--- src/rtl/mesi_cache_ctrl.sv ---
// MESI coherence controller for one private, direct-mapped cache.
// Holds per-line tag and coherence state (data lives elsewhere), serves
// CPU loads/stores, issues bus transactions and answers remote snoops.
//
// Ports
//   clk, rst            clock, asynchronous active-high reset
//   cpu_valid/write/addr CPU request; accepted when cpu_ready is high
//   cpu_ready            IDLE and no snoop this cycle
//   cpu_done/cpu_hit     registered completion pulse, hit = no bus traffic
//   bus_req/cmd/addr     outgoing transaction, held until bus_done
//   bus_done/bus_shared  transaction completion, shared sampled with done
//   snoop_valid/cmd/addr remote transaction
//   snoop_shared/flush   registered snoop response, one cycle after snoop
module mesi_cache_ctrl #(
    parameter int IDX_W = 4,
    parameter int TAG_W = 8
) (
    input  logic                   clk,
    input  logic                   rst,
    input  logic                   cpu_valid,
    input  logic                   cpu_write,
    input  logic [TAG_W+IDX_W-1:0] cpu_addr,
    output logic                   cpu_ready,
    output logic                   cpu_done,
    output logic                   cpu_hit,
    output logic                   bus_req,
    output logic [1:0]             bus_cmd,
    output logic [TAG_W+IDX_W-1:0] bus_addr,
    input  logic                   bus_done,
    input  logic                   bus_shared,
    input  logic                   snoop_valid,
    input  logic [1:0]             snoop_cmd,
    input  logic [TAG_W+IDX_W-1:0] snoop_addr,
    output logic                   snoop_shared,
    output logic                   snoop_flush
);
    localparam int NLINES = 2**IDX_W;
    localparam int ADDR_W = TAG_W + IDX_W;

    localparam logic [1:0] ST_I = 2'b00, ST_S = 2'b01, ST_E = 2'b10, ST_M = 2'b11;
    localparam logic [1:0] CMD_WB = 2'b00, CMD_RD = 2'b01, CMD_RDX = 2'b10, CMD_UPGR = 2'b11;

    typedef enum logic [1:0] {IDLE, WAITWB, WAITINV, WAITRD} state_t;

    logic [TAG_W-1:0] lineTag [NLINES];
    logic [1:0]       lineSt  [NLINES];

    state_t state, nextState;
    logic   reqWrite;
    logic [ADDR_W-1:0] reqAddr;
    logic   lost;

    // CPU-side lookup
    logic [IDX_W-1:0] cpuIdx, reqIdx, snpIdx;
    logic [TAG_W-1:0] cpuTag, reqTag, snpTag;
    logic [1:0]       cpuSt, snpSt, snpNext;
    logic             lookHit, snpHit, snpKill;

    assign cpuIdx  = cpu_addr[IDX_W-1:0];
    assign cpuTag  = cpu_addr[ADDR_W-1:IDX_W];
    assign reqIdx  = reqAddr[IDX_W-1:0];
    assign reqTag  = reqAddr[ADDR_W-1:IDX_W];
    assign snpIdx  = snoop_addr[IDX_W-1:0];
    assign snpTag  = snoop_addr[ADDR_W-1:IDX_W];
    assign cpuSt   = lineSt[cpuIdx];
    assign snpSt   = lineSt[snpIdx];
    assign lookHit = (cpuSt != ST_I) && (lineTag[cpuIdx] == cpuTag);

    // Snoops are refused acceptance slots, so a lookup never sees a
    // same-cycle snoop write to the array.
    assign cpu_ready = (state == IDLE) && !snoop_valid;

    assign snpHit = snoop_valid && (snoop_cmd != CMD_WB) && (snpSt != ST_I) &&
                    (lineTag[snpIdx] == snpTag);

    always_comb begin
        snpNext = snpSt;
        case (snoop_cmd)
            CMD_RD:   snpNext = ST_S;
            CMD_RDX:  snpNext = ST_I;
            CMD_UPGR: snpNext = (snpSt == ST_S) ? ST_I : snpSt;
            default:  snpNext = snpSt;
        endcase
    end

    // A remote invalidation of the line we are upgrading means our copy is
    // stale; the upgrade must be redone as a full read-exclusive.
    assign snpKill = snpHit && (snpNext == ST_I) && (snoop_addr == reqAddr);

    logic              busReqN, doneN, hitN, accept;
    logic [1:0]        busCmdN;
    logic [ADDR_W-1:0] busAddrN;
    logic              hitToM, victimInv, fillEn, upgrDone;
    logic [1:0]        fillSt;

    always_comb begin
        nextState = state;
        busReqN   = bus_req;
        busCmdN   = bus_cmd;
        busAddrN  = bus_addr;
        doneN     = 1'b0;
        hitN      = 1'b0;
        accept    = 1'b0;
        hitToM    = 1'b0;
        victimInv = 1'b0;
        fillEn    = 1'b0;
        fillSt    = ST_I;
        upgrDone  = 1'b0;
        case (state)
            IDLE: begin
                if (cpu_valid && cpu_ready) begin
                    accept = 1'b1;
                    if (lookHit && (!cpu_write || cpuSt != ST_S)) begin
                        doneN  = 1'b1;
                        hitN   = 1'b1;
                        hitToM = cpu_write && (cpuSt == ST_E);
                    end else if (lookHit) begin
                        nextState = WAITINV;
                        busReqN   = 1'b1;
                        busCmdN   = CMD_UPGR;
                        busAddrN  = cpu_addr;
                    end else if (cpuSt == ST_M) begin
                        nextState = WAITWB;
                        busReqN   = 1'b1;
                        busCmdN   = CMD_WB;
                        busAddrN  = {lineTag[cpuIdx], cpuIdx};
                    end else begin
                        nextState = WAITRD;
                        busReqN   = 1'b1;
                        busCmdN   = cpu_write ? CMD_RDX : CMD_RD;
                        busAddrN  = cpu_addr;
                    end
                end
            end
            WAITWB: begin
                if (bus_done) begin
                    victimInv = 1'b1;
                    nextState = WAITRD;
                    busCmdN   = reqWrite ? CMD_RDX : CMD_RD;
                    busAddrN  = reqAddr;
                end
            end
            WAITRD: begin
                if (bus_done) begin
                    fillEn    = 1'b1;
                    fillSt    = reqWrite ? ST_M : (bus_shared ? ST_S : ST_E);
                    doneN     = 1'b1;
                    nextState = IDLE;
                    busReqN   = 1'b0;
                    busCmdN   = CMD_WB;
                    busAddrN  = '0;
                end
            end
            WAITINV: begin
                if (bus_done) begin
                    if (lost) begin
                        nextState = WAITRD;
                        busCmdN   = CMD_RDX;
                        busAddrN  = reqAddr;
                    end else begin
                        upgrDone  = 1'b1;
                        doneN     = 1'b1;
                        nextState = IDLE;
                        busReqN   = 1'b0;
                        busCmdN   = CMD_WB;
                        busAddrN  = '0;
                    end
                end
            end
            default: nextState = IDLE;
        endcase
    end

    always_ff @(posedge clk or posedge rst) begin
        if (rst) state <= IDLE;
        else     state <= nextState;
    end

    always_ff @(posedge clk or posedge rst) begin
        if (rst) begin
            bus_req      <= 1'b0;
            bus_cmd      <= CMD_WB;
            bus_addr     <= '0;
            cpu_done     <= 1'b0;
            cpu_hit      <= 1'b0;
            snoop_shared <= 1'b0;
            snoop_flush  <= 1'b0;
            reqWrite     <= 1'b0;
            reqAddr      <= '0;
            lost         <= 1'b0;
        end else begin
            bus_req      <= busReqN;
            bus_cmd      <= busCmdN;
            bus_addr     <= busAddrN;
            cpu_done     <= doneN;
            cpu_hit      <= hitN;
            snoop_shared <= snpHit;
            snoop_flush  <= snpHit && (snpSt == ST_M);
            if (accept) begin
                reqWrite <= cpu_write;
                reqAddr  <= cpu_addr;
            end
            lost <= (state == WAITINV) && (nextState == WAITINV) && (lost || snpKill);
        end
    end

    // Snoop and CPU-side writes never coincide on the same line in a way
    // that matters: the bus keeps snoops away from bus_done, and acceptance
    // is blocked during snoops. CPU-side writes are listed last anyway.
    always_ff @(posedge clk or posedge rst) begin
        if (rst) begin
            for (int i = 0; i < NLINES; i++) begin
                lineTag[i] <= '0;
                lineSt[i]  <= ST_I;
            end
        end else begin
            if (snpHit)    lineSt[snpIdx] <= snpNext;
            if (hitToM)    lineSt[cpuIdx] <= ST_M;
            if (victimInv) lineSt[reqIdx] <= ST_I;
            if (fillEn) begin
                lineTag[reqIdx] <= reqTag;
                lineSt[reqIdx]  <= fillSt;
            end
            if (upgrDone)  lineSt[reqIdx] <= ST_M;
        end
    end
endmodule

--- config.mk ---
export PLATFORM = asap7
export DESIGN_NAME = mesi_cache_ctrl
export DESIGN_NICKNAME = d
export VERILOG_FILES = /design/src/rtl/mesi_cache_ctrl.sv
export SDC_FILE = /design/constraint.sdc
export NUM_CORES = 1
export LEC_CHECK = 0
export ABC_AREA = 0
export BUFFER_PORTS_ARGS = -buffer_cell BUFx2_ASAP7_75t_R
export CORE_UTILIZATION = 69
export CORNER = BC
export CTS_BUF_LIST = BUFx2_ASAP7_75t_R BUFx4_ASAP7_75t_R BUFx8_ASAP7_75t_R
export CTS_CLUSTER_DIAMETER = 25
export CTS_CLUSTER_SIZE = 30
export DETAILED_ROUTE_END_ITERATION = 8
export PLACE_DENSITY = 0.89
export SETUP_SLACK_MARGIN = 40.0
export SLEW_MARGIN = 20
export SYNTH_ARGS = -nofsm -noshare
export SYNTH_HDL_FRONTEND = slang
export SYNTH_SLANG_ARGS = --single-unit
--- constraint.sdc ---
# times in ps, capacitances in fF
create_clock -name clk -period 620 [get_ports clk]
set_clock_uncertainty 20 [all_clocks]
set_input_delay 0 -clock clk [delete_from_list [all_inputs] [get_ports clk]]
set_output_delay 0 -clock clk [all_outputs]
set_load 5 [all_outputs]
==> metrics.txt <==
status=complete, but fails checks; failing checks=hold timing, slew limit; switching part of the total=43.0%; I/O Buffers=52; Worst slew margin=-4.97%; row count=66; Slowest Stage Delay on Critical Path=93 ps; Fmax=2320 MHz; first-pass GRT wire length=8990 um; Internal=1.39 mW; RSZ-0062 raised after global routing=no; Synth cell types=45; ranking of synthesized cells by area=DFFASRHQNx1, NAND2x1, OA211x2; vias in the first global route=16.5k; CP Data Required Time=649 ps; largest net degree at the start of global routing=118; Inst Count DP=1,978; chip width=20.0 um; power share of the clock group=14.4%; CORE AREA=320 um^2; minimum clock period=431 ps; Final Hold Viols=5; CP max-delay cell=NAND2x1; Slew Limit Fails=21; pre-CTS setup slack=166 ps; Top FF cell, synth=DFFASRHQNx1; final setup margin=189 ps; clock latency on the worst-skew pair=67 ps; routed len/inst=2.82 um; crit-path cells=INVx1, AND3x2, BUFx6f, BUFx16f, NAND2x1, OA21x2; Cells after Synth=1,739; Mean Syn Cell Area=0.129 um^2; nature of the critical path startpoint=register; GRT overflow=0; sequential area share after synthesis=33.0%; clk sinks=195; MaxCap Viol Count=0; Worst-Margin Slew=336 ps; H-tree levels=4; non-filler instance count after layout=2,126; Initial DRT Pass Iterations=4; CP Max Fanout=91; peak supply drop=3430 uV; routed vias/inst=8.87; Ant. Diodes=0; fill count=1,500; CP Capture Type=register; share of post-route cells with drive strength above 1=28.3%; CTS Buf Count=17; via count=18.9k; switching pwr=1.05 mW; fin nets=2,014; io pins=53; worst setup path class=register to register; DRT Wirelength=5990 um; final worst-path cycle share=69.5%; GRT Util Overall=17.8%; top cells by count, synth=NAND2x1, DFFASRHQNx1, INVx1; CTS tree=done; cell family with most CP delay=simple AND/OR/NAND/NOR gates; Die H=20.0 um; RD Place Congestion=0.642; combinational power share=47.0%; YS warnings=1; Post-Syn Area=224 um^2; pwr/cell area=10,000 nW/um^2; CTS resizes=0; initial drt markers=744; dpl hpwl=4040 um; worst path bufs/invs=3; Seq cells post-synth=195; Initial Utilization=70.0%; Static Leak=133 nW; most numerous cell in the Yosys netlist=NAND2x1; TNS Setup=0 ps; largest area contributor in the netlist=DFFASRHQNx1; Layout area overhead=8.68%; HP Class=primary input to asynchronous set/reset pin; clock root buffer=BUFx4; WHS=-8.94 ps; final setup violation count=0; DRC errors left=0; fraction of registers with async set/reset=100%; power share of the sequential group=38.6%; Worst Path Arrival=460 ps; worst-case clock buffer depth=2; CTS clk-pin slew, worst paths=16 ps; Routed Antenna Nets=0; share of the synthesized area in the top cell type=33.0%; Die ar.=401 um^2
logic make-up (layout without fill, tap and decap cells):
family | after synthesis | count (layout) | share of synthesized area (%)
flip-flops | 195 | 195 | 33.0
other | 1 | 195 | 0.0195
XOR/XNOR | 16 | 16 | 1.14
AO/OA/AOI/OAI | 565 | 565 | 30.2
buffers and inverters | 303 | 364 | 8.61
AND/OR/NAND/NOR | 659 | 659 | 27.0
area by class of cell:
| type | count | area, um^2 | share of cell area, % |
|---|---|---|---|
| repair buffers | 179 | 13.8 | 5.68 |
| well taps | 132 | 3.85 | 1.58 |
| multi-input cells | 1240 | 131 | 53.7 |
| clock inverters | 13 | 2.58 | 1.06 |
| clock buffers | 19 | 3.25 | 1.33 |
| flip-flops and latches | 195 | 73.9 | 30.3 |
| inverters | 153 | 6.74 | 2.77 |
| tie cells | 195 | 8.53 | 3.50 |
layer usage:
layer  track usage (%)  vias to the layer above  wire length, um
M1                   -                     6445                -
M2                37.7                     9993             1570
M3                37.8                     2142             3080
M4                6.08                      272             1070
M5                5.06                       10              262
M6              0.0156                        4                3
M7               0.181                        -                8
what timing repair did:
action / 4_1_cts / 5_1_grt
hold endpoints to repair: 214 / 1
hold buffers: 114 / 1
setup buffers: 0 / 0
endpoints found under the setup margin: 0 / 0
layout by cell type (no fill, tap or decap), types with 6 or more instances in the layout:
cell type	instances
OR3x1	57
AND5x1	7
AND3x1	133
AND2x2	55
AND4x1	34
BUFx6f	6
DFFASRHQNx1	195
BUFx3	7
AOI211x1	8
AO31x2	8
AOI21x1	122
OA211x2	143
BUFx8	18
INVx1	151
AO21x1	85
OA22x2	7
OAI21x1	37
OA31x2	24
NOR2x1	65
BUFx2	165
AO221x2	6
OA21x2	76
AO221x1	25
NAND2x1	247
XNOR2x2	16
OR4x1	31
TIEHIx1	195
NOR3x1	11
AO32x1	9
worst paths after layout:
kind                                   from           to  slack, ps  cells past startpoint
worst max-delay path               state[0]  lineTag[15]        189                      6
worst min-delay path                    rst  lineTag[47]         -9                      8
worst max register to register     state[0]  lineTag[15]        189                      6
worst min register to register  lineTag[90]  lineTag[90]         19                      1
max in group asynchronous               rst   lineTag[2]        472                      8
min in group clk                  cpu_write     reqWrite          6                      8
power groups by stage:
stage,logic (mW),registers [mW],clock network [mW]
after detailed placement,1.06,0.950,0
after CTS,1.11,0.938,0.349
after global routing,1.18,0.952,0.362
after global placement,1.04,0.946,0
final,1.15,0.945,0.352
after floorplan,1.03,0.865,0
worst min-delay path, stage by stage:
cell and delay, ps:
BUFx2 10, BUFx2 12, BUFx2 12, BUFx2 12
BUFx2 12, BUFx2 13, INVx3 8, BUFx6f 23
sequential cells by signal (all words and copies together) (netlist names), 2 cells and up:
signal / flops
lineTag: 128
lineSt: 32
reqAddr: 12
state: 2
bus_cmd: 2
bus_addr: 12
stage by stage:
| step | area (um^2) | hold slack [ps] | power [mW] | utilization (%) |
|---|---|---|---|---|
| floorplan | 233 | -15.1 | 1.89 | - |
| global placement | 229 | -0.349 | 1.99 | 71.5 |
| detailed placement | 229 | -0.911 | 2.01 | 71.5 |
| CTS | 243 | 0.521 | 2.40 | 75.9 |
| global route | 244 | 4.23 | 2.49 | 76.0 |
| finish | 244 | -8.94 | 2.44 | 76.0 |
No activity file was read; power rests on OpenSTA's default activity.
